### src/rtl/ecpeta_pipe_adder.sv
// Error-compensated approximate adder with per-transaction depth; 2-stage valid/ready pipe, result 2 cycles after accept.
// Stalls hold out_* stable; optional error monitor enabled by ECPETA_ERRSTAT_EN.
module ecpeta_pipe_adder #(
  parameter int N    = 16,
  parameter int LMAX = 8,
  parameter int LW   = $clog2(N),
  parameter int CW   = 16,
  parameter int AW   = 24
) (
  input  logic          clk,
  input  logic          rst_n,
  input  logic          in_valid,
  output logic          in_ready,
  input  logic [N-1:0]  in_a,
  input  logic [N-1:0]  in_b,
  input  logic [LW-1:0] in_l,
  output logic          out_valid,
  input  logic          out_ready,
  output logic [N-1:0]  out_sum,
  output logic          out_cout,
  output logic [LW-1:0] out_l,
  input  logic          stat_clr,
  output logic [CW-1:0] err_cnt,
  output logic [AW-1:0] err_acc
);

  logic          s1_valid, s2_valid, s1_adv, s2_adv;
  logic [N-1:0]  s1_a, s1_b;
  logic [LW-1:0] s1_l, l_san;

  assign s2_adv    = !s2_valid || out_ready;
  assign s1_adv    = !s1_valid || s2_adv;
  assign in_ready  = s1_adv;
  assign out_valid = s2_valid;

  // Depths below 3 collapse to exact mode; oversize requests clamp to LMAX.
  always_comb begin
    if (in_l < LW'(3))         l_san = '0;
    else if (in_l > LW'(LMAX)) l_san = LW'(LMAX);
    else                       l_san = in_l;
  end

  always_ff @(posedge clk) begin
    if (!rst_n) begin
      s1_valid <= 1'b0;
      s1_a     <= '0;
      s1_b     <= '0;
      s1_l     <= '0;
    end else if (s1_adv) begin
      s1_valid <= in_valid;
      if (in_valid) begin
        s1_a <= in_a;
        s1_b <= in_b;
        s1_l <= l_san;
      end
    end
  end

  logic [N-1:0] g, lo;
  logic         cin, orr;
  logic [N:0]   up, res;
  int           lv;

  always_comb begin
    lv  = int'(s1_l);
    g   = s1_a & s1_b;
    cin = 1'b0;
    orr = 1'b0;
    lo  = '0;
    for (int i = 0; i < LMAX; i++)
      if (i == lv - 1 || i == lv - 2) cin = cin | g[i];
    // Walk downward so orr holds the generates strictly above bit i (up to L-2).
    for (int i = LMAX - 1; i >= 0; i--) begin
      if (i == lv - 1) begin
        lo[i] = (s1_a[i] | s1_b[i]) & ~cin;
      end else if (i < lv - 1) begin
        lo[i] = s1_a[i] | s1_b[i] | orr;
        orr   = orr | g[i];
      end
    end
    up  = (({1'b0, s1_a} >> s1_l) + ({1'b0, s1_b} >> s1_l) + (N+1)'(cin)) << s1_l;
    res = up | {1'b0, lo};
  end

  always_ff @(posedge clk) begin
    if (!rst_n) begin
      s2_valid <= 1'b0;
      out_sum  <= '0;
      out_cout <= 1'b0;
      out_l    <= '0;
    end else if (s2_adv) begin
      s2_valid <= s1_valid;
      if (s1_valid) begin
        out_sum  <= res[N-1:0];
        out_cout <= res[N];
        out_l    <= s1_l;
      end
    end
  end

`ifdef ECPETA_ERRSTAT_EN
  logic [N:0]  exact, d1, s2_d;
  logic [AW:0] acc_sum;

  assign exact   = {1'b0, s1_a} + {1'b0, s1_b};
  assign d1      = (exact >= res) ? (exact - res) : (res - exact);
  assign acc_sum = {1'b0, err_acc} + (AW+1)'(s2_d);

  always_ff @(posedge clk) begin
    if (!rst_n)                    s2_d <= '0;
    else if (s2_adv && s1_valid)   s2_d <= d1;
  end

  // Clear beats a coincident handshake; its error is dropped.
  always_ff @(posedge clk) begin
    if (!rst_n || stat_clr) begin
      err_cnt <= '0;
      err_acc <= '0;
    end else if (out_valid && out_ready && s2_d != '0) begin
      if (err_cnt != '1) err_cnt <= err_cnt + CW'(1);
      err_acc <= acc_sum[AW] ? '1 : acc_sum[AW-1:0];
    end
  end
`else
  logic stat_clr_unused;
  assign stat_clr_unused = stat_clr;
  assign err_cnt = '0;
  assign err_acc = '0;
`endif

endmodule

### config.mk
export PLATFORM = ihp-sg13g2
export DESIGN_NAME = ecpeta_pipe_adder
export DESIGN_NICKNAME = d
export VERILOG_FILES = /design/src/rtl/ecpeta_pipe_adder.sv
export SDC_FILE = /design/constraint.sdc
export NUM_CORES = 1
export LEC_CHECK = 0
export BUFFER_PORTS_ARGS = -buffer_cell sg13g2_buf_4
export CAP_MARGIN = 20
export CORE_MARGIN = 20
export CORE_UTILIZATION = 41
export DETAILED_ROUTE_END_ITERATION = 12
export SYNTH_ARGS = -nofsm -noshare
export SYNTH_HDL_FRONTEND = slang
export SYNTH_SLANG_ARGS = --single-unit
### constraint.sdc
create_clock -name clk -period 3.9 [get_ports clk]
set_input_delay 0.585 -clock clk [delete_from_list [all_inputs] [get_ports clk]]
set_output_delay 0.585 -clock clk [all_outputs]
set_load 0.05 [all_outputs]
Yosys cells after proc, flatten, opt, wreduce, memory -nomap -nowiden
Index checks and enable logic that the tools add are counted.

Register bits: 59. Word-level logic and storage cells: 134. Output and inout port bits: 63. Bits of input ports: 41.

Shift operators: 3. Add/sub/neg operators: 4. Eq/ne operators: 14. Reduce and logical (&&, ||, !) cells: 16. Multiplexer cells: 40. Order comparisons: 10. Bitwise operators: 39.

Operators with widths (number): zero test 32 bit (2); equality test 4 x 5 -> 1 bit, first input constant (8); 2-to-1 mux 1 bit (38); right shift 16 x 4 -> 17 bit (2); OR 1 bit (28); equality test 3 x 5 -> 1 bit, first input constant (4); less-than comparator 4 x 5 -> 1 bit, first input constant (4); adder 17 x 1 -> 17 bit (1); adder 17 bit (1); OR 17 x 8 -> 17 bit (1); left shift 17 x 4 -> 17 bit (1); equality test 2 x 5 -> 1 bit, first input constant (2); logical OR 1 bit (10); less-than comparator 3 x 5 -> 1 bit, first input constant (2); bitwise AND 1 bit (8); bitwise AND 8 bit (1); 2-to-1 mux 4 bit (2); less-than comparator 1 x 5 -> 1 bit, first input constant (1); less-than comparator 2 x 5 -> 1 bit, first input constant (1); subtractor 4 x 1 -> 5 bit, second input constant (1); subtractor 4 x 2 -> 5 bit, second input constant (1); > comparator 4 bit, second input constant (1); less-than comparator 4 x 2 -> 1 bit, second input constant (1); AND reduction 2 bit (2); 2 further kinds (3).

Logic depth before layout (Yosys ltp)
Gate-level depths: netlist (run 1).

Depth after elaboration: 26. Depth in mapped cells: 19. Gate-level depth less buffers: 13.

Least setup slack after synthesis (run 1)
No wires, ideal clock.

Kind: register to register. From: register s1_l[1]. To: register out_cout. Stages on the path, launching flop included: 18. Library setup time: 0.123 ns. Path slack: 1.502 ns. Arrival time: 2.275 ns. Path through: dfrbpq_1 buf_16 mux2_1 mux4_1 a221oi_1 nor3_1 a21o_1 buf_2 a21o_1 a221oi_1 buf_4 a221oi_1 or4_1 buf_1 and2_1 nand3_1 and4_1 a21oi_1.

Longest elaborated chain between the ends: 21. Elaborated cells on any way between the ends: 47. Classes of those cells: add/sub (4); eq/ne (14); shift (3); mux (8); bitwise (8); reduce/logical (10).

Ends and longest elaborated chain: from (decl) (line 29) `logic [LW-1:0] s1_l, l_san;`; from (signal assigned) (line 54) `s1_l <= l_san;`; subtractor 4 x 1 -> 5 bit or subtractor 4 x 2 -> 5 bit (tied branches) (line 71) `if (i == lv - 1 || i == lv - 2) cin = cin | g[i];`; zero test 32 bit (line 71); logical OR 1 bit (line 71); 2-to-1 mux 1 bit (line 71); OR 1 bit (line 71); 2-to-1 mux 1 bit (line 71); OR 1 bit (line 71); 2-to-1 mux 1 bit (line 71); (+5 left out); 2-to-1 mux 1 bit (line 71); OR 1 bit (line 71); 2-to-1 mux 1 bit (line 71); OR 1 bit (line 71); 2-to-1 mux 1 bit (line 71); adder 17 x 1 -> 17 bit (line 81) `up = (({1'b0, s1_a} >> s1_l) + ({1'b0, s1_b} >> s1_l) + (N+1)'(cin)) << s1_l;`; left shift 17 x 4 -> 17 bit * (line 81); OR 17 x 8 -> 17 bit * (line 82) `res = up | {1'b0, lo};`; to (signal assigned) (line 95) `out_cout <= res[N];`; to (decl) (line 20) `output logic out_cout,`.

Every way passes the cells marked *; elsewhere a longest branch is shown, timed or not. A chain may end at the register's enable or synchronous reset.

Final worst setup path (run 1)
From: register s1_l[1]. To: register out_sum[15].

Longest elaborated chain between the ends: 21. Elaborated cells on any way between the ends: 47. Classes of those cells: add/sub (4); eq/ne (14); shift (3); mux (8); bitwise (8); reduce/logical (10).

Ends and longest elaborated chain: subtractor 4 x 1 -> 5 bit or subtractor 4 x 2 -> 5 bit (tied branches) (line 71); zero test 32 bit (line 71); logical OR 1 bit (line 71); 2-to-1 mux 1 bit (line 71); OR 1 bit (line 71); 2-to-1 mux 1 bit (line 71); OR 1 bit (line 71); 2-to-1 mux 1 bit (line 71); (+5 left out); 2-to-1 mux 1 bit (line 71); OR 1 bit (line 71); 2-to-1 mux 1 bit (line 71); OR 1 bit (line 71); 2-to-1 mux 1 bit (line 71); adder 17 x 1 -> 17 bit (line 81); left shift 17 x 4 -> 17 bit * (line 81); OR 17 x 8 -> 17 bit * (line 82); to (signal assigned) (line 94) `out_sum <= res[N-1:0];`; to (decl) (line 19) `output logic [N-1:0] out_sum,`.

Marks and branches as above.

==> run_summary.xml, run 1 <==
<?xml version="1.0" encoding="UTF-8"?>
<metrics>
  <group name="run_status">
    <metric name="outcome" unit="">finished, violations left</metric>
    <metric name="failed_checks" unit="">max-fanout violations</metric>
  </group>
  <group name="timing">
    <metric name="grt_setup_unrepaired" unit="">no</metric>
    <metric name="final-hold-violation-count" unit="">0</metric>
    <metric name="max_fanout_violation_count" unit="">1</metric>
    <metric name="setup_viol" unit="">0</metric>
    <metric name="slew_viol_final" unit="">0</metric>
    <metric name="finalWorstSetupSlack" unit="ns">0.446</metric>
    <metric name="final_critical_delay_including_setup_and_external_delays" unit="ns">3.45</metric>
    <metric name="fmax" unit="MHz">290</metric>
    <metric name="final_min_period_over_clock_period" unit="%">88.6</metric>
    <metric name="clock_skew" unit="ns">0.0187</metric>
    <metric name="worst_slew_pin_slew" unit="ns">0.471</metric>
    <metric name="timing.slew.headroom" unit="%">81.2</metric>
    <metric name="setup_tns" unit="ns">0</metric>
    <metric name="final.hold.worst_slack" unit="ns">0.304</metric>
  </group>
  <group name="floorplanning">
    <metric name="die_area" unit="um^2">45500</metric>
    <metric name="starting_utilization_of_the_core_area" unit="%">41.9</metric>
    <metric name="die_h" unit="um">213</metric>
    <metric name="well_tap_count" unit="">0</metric>
    <metric name="die_wd" unit="um">213</metric>
    <metric name="placeableCoreArea" unit="um^2">29400</metric>
    <metric name="num_rows" unit="">45</metric>
    <metric name="io_pins" unit="">104</metric>
  </group>
  <group name="worst_setup_path">
    <metric name="start_kind" unit="">register</metric>
    <metric name="critPathRequiredTime" unit="ns">4.07</metric>
    <metric name="crit_path_end_kind" unit="">register</metric>
    <metric name="max_fanout_on_critical_path" unit="">8</metric>
    <metric name="critPathKind" unit="">register to register</metric>
    <metric name="arrival" unit="ns">3.62</metric>
  </group>
  <group name="detailed_routing">
    <metric name="drt-vias-per-instance" unit="">6.56</metric>
    <metric name="routed_wirelength" unit="mm">30.0</metric>
    <metric name="wl_per_cell" unit="um">29.2</metric>
    <metric name="detail_route.first_pass.iterations" unit="">5</metric>
    <metric name="route.vias.total" unit="">6748</metric>
    <metric name="first_iter_violations" unit="">462</metric>
    <metric name="remaining_antenna_violation_count" unit="">0</metric>
    <metric name="drc" unit="">0</metric>
  </group>
  <group name="pwr">
    <metric name="power.leakage" unit="uW">1.02</metric>
    <metric name="share_comb_of_total_power" unit="%">24.5</metric>
    <metric name="power_density" unit="nW/um^2">164</metric>
    <metric name="vdd_drop_max" unit="mV">6.95</metric>
    <metric name="intPower" unit="uW">1700</metric>
    <metric name="switching_share" unit="%">26.3</metric>
    <metric name="p_seq_share" unit="%">38.7</metric>
    <metric name="power_switching" unit="uW">606</metric>
    <metric name="clkPwrFrac" unit="%">36.8</metric>
  </group>
  <group name="yosys">
    <metric name="synth.avg_cell_area" unit="um^2">13.6</metric>
    <metric name="yosys_register_bits" unit="">59</metric>
    <metric name="netlist_area" unit="um^2">12300</metric>
    <metric name="synth_top_area_share" unit="%">23.5</metric>
    <metric name="synthFlopType" unit="">sg13g2_dfrbpq_1</metric>
    <metric name="synth_warnings" unit="">1</metric>
    <metric name="ys_top_cells_by_area" unit="">sg13g2_dfrbpq_1 (23%), sg13g2_mux2_1 (9.7%), sg13g2_mux4_1 (9.6%)</metric>
    <metric name="synth-seq-area-share" unit="%">23.5</metric>
    <metric name="synth_cells" unit="">903</metric>
    <metric name="synth.lib_cells_used.distinct" unit="">39</metric>
    <metric name="largest_area_contributor_in_the_synthesized_netlist" unit="">sg13g2_dfrbpq_1</metric>
  </group>
  <group name="job">
    <metric name="max_cap_viol_count" unit="">0</metric>
  </group>
  <group name="clock_tree">
    <metric name="h-tree-depth" unit="">4</metric>
    <metric name="cts-root-to-sink-buffers" unit="">2</metric>
    <metric name="number_of_cts_inserted_buffers" unit="">17</metric>
    <metric name="cts_setup_buffers" unit="">0</metric>
    <metric name="root_buffer_master" unit="">sg13g2_buf_8</metric>
    <metric name="cts_tree" unit="">built</metric>
    <metric name="ctsResizeCount" unit="">0</metric>
    <metric name="path_clk_slew" unit="ns">0.03</metric>
    <metric name="holdBufCountCts" unit="">0</metric>
    <metric name="worst_skew_pair.late_latency" unit="ns">0.31</metric>
    <metric name="tritoncts_num_sinks" unit="">59</metric>
  </group>
  <group name="global_route">
    <metric name="antenna_found_initial" unit="">0</metric>
    <metric name="number_of_global_route_vias_before_repair" unit="">6809</metric>
    <metric name="global_route_wire_length_before_repair" unit="mm">46.8</metric>
    <metric name="overall_track_demand_over_capacity_in_global_routing" unit="%">8.97</metric>
    <metric name="grt_max_degree" unit="">17</metric>
    <metric name="globalRoute.totalOverflow" unit="">0</metric>
  </group>
  <group name="placement">
    <metric name="post-dp-hpwl" unit="mm">25.0</metric>
    <metric name="detailedPlace.worstSlack" unit="ns">0.561</metric>
    <metric name="port-buffer-count" unit="">62</metric>
    <metric name="gp_congestion" unit="">0.530</metric>
    <metric name="place_area" unit="um^2">13300</metric>
    <metric name="dp.cells" unit="">1007</metric>
  </group>
  <group name="layout">
    <metric name="fin_nets" unit="">1067</metric>
    <metric name="areaGrowthSynthToFinish" unit="%">14.0</metric>
    <metric name="antenna_cells" unit="">0</metric>
    <metric name="layout.cells.non_filler" unit="">1029</metric>
    <metric name="layout_common_cells" unit="">sg13g2_buf_1 (79), sg13g2_nand2_1 (76), sg13g2_o21ai_1 (74)</metric>
    <metric name="finalInstanceArea" unit="um^2">14000</metric>
    <metric name="layout.cells.most_common" unit="">sg13g2_buf_1</metric>
    <metric name="post_route_cells_drive_above_1_share" unit="%">9.14</metric>
    <metric name="num-fill-cells" unit="">1806</metric>
  </group>
  <group name="worst_hold_path">
    <metric name="holdCritPathClass" unit="">register to register</metric>
  </group>
</metrics>
worst paths after layout:
check	startpoint	end	slack, ns	cells past startpoint
max	s1_l[1]$_SDFFE_PN0P_	out_sum[15]$_SDFFE_PN0P_	0.45	15
min reg2reg	out_l[0]$_SDFFE_PN0P_	out_l[0]$_SDFFE_PN0P_	0.30	2
min	out_l[0]$_SDFFE_PN0P_	out_l[0]$_SDFFE_PN0P_	0.30	2
max reg2reg	s1_l[1]$_SDFFE_PN0P_	out_sum[15]$_SDFFE_PN0P_	0.45	15
area by class of cell:
type	count	area, um^2	area share [%]
Clock buffer	17	749	5.34
Clock inverter	5	27.2	0.194
Inverter	30	165	1.18
Multi-Input combinational cell	676	8000	57.0
Sequential cell	59	2890	20.6
Tie cell	99	719	5.12
Timing Repair Buffer	143	1490	10.6
cells in the mapped netlist (13+ instances only):
cell / instances
sg13g2_a221oi_1: 26
sg13g2_nor2_1: 73
sg13g2_dfrbpq_1: 59
sg13g2_nor3_1: 29
sg13g2_a22oi_1: 22
sg13g2_nand2_1: 76
sg13g2_xor2_1: 13
sg13g2_o21ai_1: 74
sg13g2_inv_1: 29
sg13g2_xnor2_1: 18
sg13g2_mux2_1: 66
sg13g2_a21o_1: 16
sg13g2_nor4_1: 15
sg13g2_buf_1: 108
sg13g2_buf_2: 13
sg13g2_nand3_1: 26
sg13g2_and2_1: 59
sg13g2_mux4_1: 31
sg13g2_a21oi_1: 55
worst max-delay path: stages (launching register included):
cell and delay, ns:
sg13g2_dfrbpq_1 0.27, sg13g2_buf_1 0.14, sg13g2_buf_1 0.20, sg13g2_buf_1 0.26, sg13g2_mux4_1 0.28, sg13g2_a22oi_1 0.16
sg13g2_nand4_1 0.16, sg13g2_o21ai_1 0.38, sg13g2_and2_1 0.19, sg13g2_nor2_1 0.05, sg13g2_a221oi_1 0.21, sg13g2_xnor2_1 0.28
sg13g2_a221oi_1 0.26, sg13g2_a221oi_1 0.22, sg13g2_and4_1 0.19, sg13g2_a21oi_1 0.06
stage by stage:
step / utilization, % / total power [uW]
6_report: 47.8 / 2310
5_1_grt: 47.8 / 2410
4_1_cts: 47.8 / 2310
3_5_place_dp: 45.1 / 1450
3_3_place_gp: 45.1 / 1450
2_1_floorplan: - / 1320
kinds of logic after synthesis:
| kind of cell | count (synthesis) | share of synthesized area [%] |
|---|---|---|
| other cells | 2 | 0.118 |
| simple gates | 353 | 25.6 |
| mux | 97 | 19.3 |
| flops | 59 | 23.5 |
| buf+inv | 166 | 11.4 |
| compound gates | 195 | 16.4 |
| xor+xnor | 31 | 3.65 |
routing by layer:
metal	wire, um	GRT usage (%)
Metal4	1770	0.294
Metal5	53	0.0462
Metal2	14900	22.2
Metal3	13300	14.3
power groups by stage:
stage | Clock (uW) | Combinational (uW) | Sequential [uW]
2_1_floorplan | 0 | 420 | 901
3_3_place_gp | 0 | 550 | 898
3_5_place_dp | 0 | 553 | 899
4_1_cts | 863 | 555 | 892
5_1_grt | 899 | 612 | 896
6_report | 849 | 565 | 892
registers in the layout, indices dropped and copies added, names as in the netlist:
register	cells
out_sum	16
s1_a	16
out_l	4
out_cout	1
s1_b	16
s1_valid	1
out_valid	1
s1_l	4
No activity file was read; power rests on OpenSTA's default activity.
==> inputs of run 2 (changes only) <==
==> constraint.sdc (replaced) <==
create_clock -name clk -period 3.9 [get_ports clk]
set_input_delay 0.78 -clock clk [delete_from_list [all_inputs] [get_ports clk]]
set_output_delay 0.78 -clock clk [all_outputs]
set_load 0.05 [all_outputs]
==> run_summary.xml, run 2 (synthesized netlist as in run 1, its figures left out) <==
<?xml version="1.0" encoding="UTF-8"?>
<metrics>
  <group name="worst_setup_path">
    <metric name="arrival" unit="ns">3.61</metric>
    <metric name="path_cells" unit="">buf_1, buf_1, mux4_1, a22oi_1, and3_1, a21oi_2, o21ai_1, nor4_2, a221oi_1, a21oi_1, xnor2_1, nor2b_1, nor4_1, and4_1, a21oi_1</metric>
    <metric name="critical_path.startpoint" unit="">s1_l[0]$_SDFFE_PN0P_</metric>
    <metric name="max_fanout_on_critical_path" unit="">8</metric>
    <metric name="timing.critical_path.slowest_cell_delay" unit="ns">0.38</metric>
    <metric name="critPathRequiredTime" unit="ns">4.09</metric>
    <metric name="critPathKind" unit="">register to register</metric>
    <metric name="worst_r2r_startpoint" unit="">s1_l[0]$_SDFFE_PN0P_</metric>
    <metric name="start_kind" unit="">register</metric>
    <metric name="crit_path_end_kind" unit="">register</metric>
    <metric name="crit_path_top_delay_cell" unit="">sg13g2_mux4_1</metric>
  </group>
  <group name="timing">
    <metric name="max_fanout_violation_count" unit="">1</metric>
    <metric name="fmax" unit="MHz">292</metric>
    <metric name="grt_setup_unrepaired" unit="">no</metric>
    <metric name="finalWorstSetupSlack" unit="ns">0.476</metric>
    <metric name="final-hold-violation-count" unit="">0</metric>
    <metric name="setup_tns" unit="ns">0</metric>
    <metric name="worst_slew_pin_slew" unit="ns">0.496</metric>
    <metric name="slew_viol_final" unit="">0</metric>
    <metric name="clock_skew" unit="ns">0.0159</metric>
    <metric name="final_critical_delay_including_setup_and_external_delays" unit="ns">3.42</metric>
    <metric name="setup_viol" unit="">0</metric>
    <metric name="final.hold.worst_slack" unit="ns">0.302</metric>
    <metric name="final_min_period_over_clock_period" unit="%">87.8</metric>
    <metric name="timing.slew.headroom" unit="%">80.2</metric>
  </group>
  <group name="pwr">
    <metric name="vdd_drop_max" unit="mV">3.50</metric>
    <metric name="power.leakage" unit="uW">1.02</metric>
    <metric name="power_density" unit="nW/um^2">164</metric>
    <metric name="p_total" unit="uW">2310</metric>
  </group>
  <group name="clock_tree">
    <metric name="holdBufCountCts" unit="">0</metric>
    <metric name="h-tree-depth" unit="">4</metric>
    <metric name="root_buffer_master" unit="">sg13g2_buf_8</metric>
    <metric name="cts_setup_buffers" unit="">0</metric>
    <metric name="path_clk_slew" unit="ns">0.03</metric>
    <metric name="ctsResizeCount" unit="">0</metric>
    <metric name="number_of_cts_inserted_buffers" unit="">17</metric>
    <metric name="cts-root-to-sink-buffers" unit="">2</metric>
    <metric name="worst_skew_pair.late_latency" unit="ns">0.31</metric>
    <metric name="cts_tree" unit="">built</metric>
    <metric name="tritoncts_num_sinks" unit="">59</metric>
  </group>
  <group name="global_route">
    <metric name="globalRoute.totalOverflow" unit="">0</metric>
    <metric name="antenna_found_initial" unit="">0</metric>
    <metric name="overall_track_demand_over_capacity_in_global_routing" unit="%">8.89</metric>
    <metric name="number_of_global_route_vias_before_repair" unit="">6774</metric>
    <metric name="grt_max_degree" unit="">17</metric>
    <metric name="global_route_wire_length_before_repair" unit="mm">46.4</metric>
  </group>
  <group name="placement">
    <metric name="detailedPlace.worstSlack" unit="ns">0.563</metric>
    <metric name="post-dp-hpwl" unit="mm">24.8</metric>
    <metric name="place_area" unit="um^2">13300</metric>
    <metric name="gp_congestion" unit="">0.528</metric>
    <metric name="port-buffer-count" unit="">62</metric>
  </group>
  <group name="detailed_routing">
    <metric name="routed_wirelength" unit="mm">30.1</metric>
    <metric name="route.vias.total" unit="">6829</metric>
    <metric name="wl_per_cell" unit="um">29.2</metric>
    <metric name="drt-vias-per-instance" unit="">6.63</metric>
    <metric name="first_iter_violations" unit="">507</metric>
    <metric name="remaining_antenna_violation_count" unit="">0</metric>
    <metric name="drc" unit="">0</metric>
    <metric name="detail_route.first_pass.iterations" unit="">4</metric>
  </group>
  <group name="layout">
    <metric name="areaGrowthSynthToFinish" unit="%">14.1</metric>
    <metric name="layout_top_registers" unit="">out_sum x16, s1_a x16, s1_b x16</metric>
    <metric name="finalInstanceArea" unit="um^2">14100</metric>
    <metric name="antenna_cells" unit="">0</metric>
    <metric name="fin_nets" unit="">1068</metric>
    <metric name="multiInputGateArea" unit="um^2">8000</metric>
    <metric name="post_route_cells_drive_above_1_share" unit="%">9.13</metric>
    <metric name="num-fill-cells" unit="">1823</metric>
    <metric name="layout_common_cells" unit="">sg13g2_buf_1 (80), sg13g2_nand2_1 (76), sg13g2_o21ai_1 (74)</metric>
    <metric name="seq_area" unit="um^2">2890</metric>
    <metric name="layout.cells.most_common" unit="">sg13g2_buf_1</metric>
  </group>
  <group name="worst_hold_path">
    <metric name="holdCritPathClass" unit="">register to register</metric>
    <metric name="hp-start" unit="">out_l[0]$_SDFFE_PN0P_</metric>
  </group>
  <group name="floorplanning">
    <metric name="die_wd" unit="um">213</metric>
    <metric name="die_h" unit="um">213</metric>
    <metric name="placeableCoreArea" unit="um^2">29400</metric>
    <metric name="num_rows" unit="">45</metric>
    <metric name="starting_utilization_of_the_core_area" unit="%">41.9</metric>
    <metric name="die_area" unit="um^2">45500</metric>
    <metric name="well_tap_count" unit="">0</metric>
    <metric name="io_pins" unit="">104</metric>
  </group>
  <group name="run_status">
    <metric name="outcome" unit="">finished, violations left</metric>
    <metric name="failed_checks" unit="">max-fanout violations</metric>
  </group>
  <group name="job">
    <metric name="max_cap_viol_count" unit="">0</metric>
  </group>
</metrics>
## run 2: per-layer routing
metal	global-route usage [%]	vias to the layer above	wire length (um)
Metal5	0	-	71
Metal1	-	3378	-
Metal4	0.245	6	2040
Metal2	21.7	3177	14400
Metal3	14.5	268	13500
## run 2: critical path: cells and delay by family (launching register included)
family,cells,cell delay (ns)
AO/OA/AOI/OAI,6,1.17
AND/OR/NAND/NOR,5,0.77
flip-flops,1,0.27
buffers and inverters,2,0.49
multiplexers,1,0.38
XOR/XNOR,1,0.25
## run 2: per-stage QoR
stage | utilization (%) | std cells
3_3_place_gp | 45.2 | 1008
6_report | 47.8 | 1030
2_1_floorplan | - | 1000
5_1_grt | 47.8 | 1030
3_5_place_dp | 45.2 | 1008
4_1_cts | 47.8 | 1030
## run 2: power by group
| part | switching (uW) | internal (uW) |
|---|---|---|
| Clock | 232 | 617 |
| Combinational | 344 | 220 |
| Sequential | 29.5 | 862 |
| Total | 606 | 1700 |
## run 2: final timing paths
kind	end	slack, ns	cells after the start
max	out_sum[14]$_SDFFE_PN0P_	0.48	15
min	out_l[0]$_SDFFE_PN0P_	0.30	2
max reg2reg	out_sum[14]$_SDFFE_PN0P_	0.48	15
min reg2reg	out_l[0]$_SDFFE_PN0P_	0.30	2
## run 2: final cells by class
class | instances | area share (%)
multi-input cells | 676 | 56.9
clock buffers | 17 | 5.33
flip-flops and latches | 59 | 20.6
repair buffers | 144 | 10.7
inverters | 30 | 1.17
tie cells | 99 | 5.11
clock inverters | 5 | 0.194
==> inputs of run 3 (changes only) <==
CTS_BUF_LIST = sg13g2_buf_16   (was unset)
==> run_summary.xml, run 3 (synthesized netlist as in run 1, its figures left out) <==
<?xml version="1.0" encoding="UTF-8"?>
<metrics>
  <group name="pwr">
    <metric name="share_comb_of_total_power" unit="%">24.4</metric>
    <metric name="clkPwrFrac" unit="%">37.2</metric>
    <metric name="p_seq_share" unit="%">38.4</metric>
    <metric name="switching_share" unit="%">26.1</metric>
    <metric name="intPower" unit="uW">1710</metric>
    <metric name="power_switching" unit="uW">607</metric>
    <metric name="vdd_drop_max" unit="mV">2.27</metric>
    <metric name="power_density" unit="nW/um^2">165</metric>
    <metric name="power.leakage" unit="uW">1.02</metric>
  </group>
  <group name="layout">
    <metric name="post_route_cells_drive_above_1_share" unit="%">9.13</metric>
    <metric name="layout_common_cells" unit="">sg13g2_buf_1 (80), sg13g2_nand2_1 (76), sg13g2_o21ai_1 (74)</metric>
    <metric name="layout_top_registers" unit="">out_sum x16, s1_a x16, s1_b x16</metric>
    <metric name="layout.cells.most_common" unit="">sg13g2_buf_1</metric>
    <metric name="antenna_cells" unit="">0</metric>
    <metric name="num-fill-cells" unit="">1821</metric>
    <metric name="fin_nets" unit="">1068</metric>
    <metric name="utilization" unit="%">47.9</metric>
    <metric name="areaGrowthSynthToFinish" unit="%">14.3</metric>
  </group>
  <group name="worst_setup_path">
    <metric name="crit_path_end_kind" unit="">register</metric>
    <metric name="r2r.worst_path.cells" unit="">15</metric>
    <metric name="max_fanout_on_critical_path" unit="">8</metric>
    <metric name="start_kind" unit="">register</metric>
    <metric name="arrival" unit="ns">3.51</metric>
    <metric name="critPathKind" unit="">register to register</metric>
    <metric name="critPathRequiredTime" unit="ns">4.01</metric>
  </group>
  <group name="detailed_routing">
    <metric name="remaining_antenna_violation_count" unit="">0</metric>
    <metric name="route.vias.total" unit="">6807</metric>
    <metric name="drt-vias-per-instance" unit="">6.61</metric>
    <metric name="wl_per_cell" unit="um">29.1</metric>
    <metric name="drc" unit="">0</metric>
    <metric name="routed_wirelength" unit="mm">30.0</metric>
    <metric name="first_iter_violations" unit="">491</metric>
    <metric name="detail_route.first_pass.iterations" unit="">6</metric>
  </group>
  <group name="clock_tree">
    <metric name="path_clk_slew" unit="ns">0.02</metric>
    <metric name="h-tree-depth" unit="">4</metric>
    <metric name="cts_setup_buffers" unit="">0</metric>
    <metric name="holdBufCountCts" unit="">0</metric>
    <metric name="root_buffer_master" unit="">sg13g2_buf_16</metric>
    <metric name="worst_skew_pair.late_latency" unit="ns">0.22</metric>
    <metric name="number_of_cts_inserted_buffers" unit="">17</metric>
    <metric name="ctsResizeCount" unit="">0</metric>
    <metric name="tritoncts_num_sinks" unit="">59</metric>
    <metric name="cts_tree" unit="">built</metric>
    <metric name="cts-root-to-sink-buffers" unit="">2</metric>
  </group>
  <group name="worst_hold_path">
    <metric name="holdCritPathClass" unit="">register to register</metric>
    <metric name="timing.hold.worst_path_depth" unit="">2</metric>
  </group>
  <group name="global_route">
    <metric name="number_of_global_route_vias_before_repair" unit="">6778</metric>
    <metric name="antenna_found_initial" unit="">0</metric>
    <metric name="global_route_wire_length_before_repair" unit="mm">46.4</metric>
    <metric name="grt_max_degree" unit="">17</metric>
    <metric name="globalRoute.totalOverflow" unit="">0</metric>
    <metric name="overall_track_demand_over_capacity_in_global_routing" unit="%">8.89</metric>
  </group>
  <group name="timing">
    <metric name="worst_slew_pin_slew" unit="ns">0.493</metric>
    <metric name="slew_viol_final" unit="">0</metric>
    <metric name="final_critical_delay_including_setup_and_external_delays" unit="ns">3.40</metric>
    <metric name="max_fanout_violation_count" unit="">1</metric>
    <metric name="clock_skew" unit="ns">0.0166</metric>
    <metric name="final-hold-violation-count" unit="">0</metric>
    <metric name="final_min_period_over_clock_period" unit="%">87.3</metric>
    <metric name="fmax" unit="MHz">294</metric>
    <metric name="timing.slew.headroom" unit="%">80.3</metric>
    <metric name="setup_viol" unit="">0</metric>
    <metric name="grt_setup_unrepaired" unit="">no</metric>
    <metric name="setup_tns" unit="ns">0</metric>
  </group>
  <group name="placement">
    <metric name="post-dp-hpwl" unit="mm">24.8</metric>
    <metric name="port-buffer-count" unit="">62</metric>
    <metric name="gp_congestion" unit="">0.528</metric>
  </group>
  <group name="run_status">
    <metric name="failed_checks" unit="">max-fanout violations</metric>
    <metric name="outcome" unit="">finished, violations left</metric>
  </group>
  <group name="floorplanning">
    <metric name="num_rows" unit="">45</metric>
    <metric name="die_wd" unit="um">213</metric>
    <metric name="well_tap_count" unit="">0</metric>
    <metric name="placeableCoreArea" unit="um^2">29400</metric>
    <metric name="io_pins" unit="">104</metric>
    <metric name="die_area" unit="um^2">45500</metric>
    <metric name="starting_utilization_of_the_core_area" unit="%">41.9</metric>
    <metric name="die_h" unit="um">213</metric>
  </group>
  <group name="job">
    <metric name="max_cap_viol_count" unit="">0</metric>
  </group>
</metrics>
==> run 3: cell types whose count changed in the layout (fill, tap and decap cells not counted) <==
| cell | previous run | this run |
|---|---|---|
| sg13g2_buf_16 | 16 | 17 |
| sg13g2_buf_8 | 1 | 0 |
==> run 3: per-layer routing <==
layer	up-vias	routed length (um)	GRT usage [%]
Metal1	3378	-	-
Metal5	-	93	0
Metal2	3167	14500	21.7
Metal3	253	13400	14.5
Metal4	9	1910	0.245
==> run 3: metrics by stage <==
step | hold WS (ns) | total power (uW) | cell area, um^2 | std cells | setup slack, ns
2_1_floorplan | 0.324 | 1320 | 13000 | 1000 | 1.50
4_1_cts | 0.304 | 2330 | 14100 | 1030 | 0.598
3_5_place_dp | 0.297 | 1450 | 13300 | 1008 | 0.563
5_1_grt | 0.330 | 2410 | 14100 | 1030 | 0.310
6_report | 0.301 | 2320 | 14100 | 1030 | 0.496
3_3_place_gp | 0.296 | 1450 | 13300 | 1008 | 0.645
==> run 3: final timing paths <==
| kind | start | endpoint | slack, ns |
|---|---|---|---|
| worst max-delay path | s1_l[0]$_SDFFE_PN0P_ | out_sum[14]$_SDFFE_PN0P_ | 0.50 |
| worst min-delay path | out_l[0]$_SDFFE_PN0P_ | out_l[0]$_SDFFE_PN0P_ | 0.30 |
| worst max register to register | s1_l[0]$_SDFFE_PN0P_ | out_sum[14]$_SDFFE_PN0P_ | 0.50 |
| worst min register to register | out_l[0]$_SDFFE_PN0P_ | out_l[0]$_SDFFE_PN0P_ | 0.30 |
==> run 3: power groups by stage <==
stage	sequential [uW]	combinational (uW)	clock, uW
floorplan	901	420	0
global placement	898	551	0
detailed placement	899	554	0
CTS	893	556	881
global route	897	613	905
finish	893	566	864
==> run 3: critical path, cell delays in order (launching register included) <==
cell and delay [ns]:
sg13g2_dfrbpq_1 0.26, sg13g2_buf_1 0.16, sg13g2_buf_1 0.32, sg13g2_mux4_1 0.38, sg13g2_a22oi_1 0.11, sg13g2_and3_1 0.17, sg13g2_a21oi_2 0.06, sg13g2_o21ai_1 0.36
sg13g2_nor4_2 0.15, sg13g2_a221oi_1 0.34, sg13g2_a21oi_1 0.23, sg13g2_xnor2_1 0.25, sg13g2_nor2b_1 0.07, sg13g2_nor4_1 0.18, sg13g2_and4_1 0.19, sg13g2_a21oi_1 0.06
==> run 3: area by class of cell <==
type	count	area, um^2	area share (%)
sequential	59	2890	20.5
inverter	30	165	1.17
multi-input combinational	676	8000	56.8
timing repair buffer	144	1500	10.7
clock inverter	5	27.2	0.193
tie	99	719	5.10
clock buffer	17	771	5.48
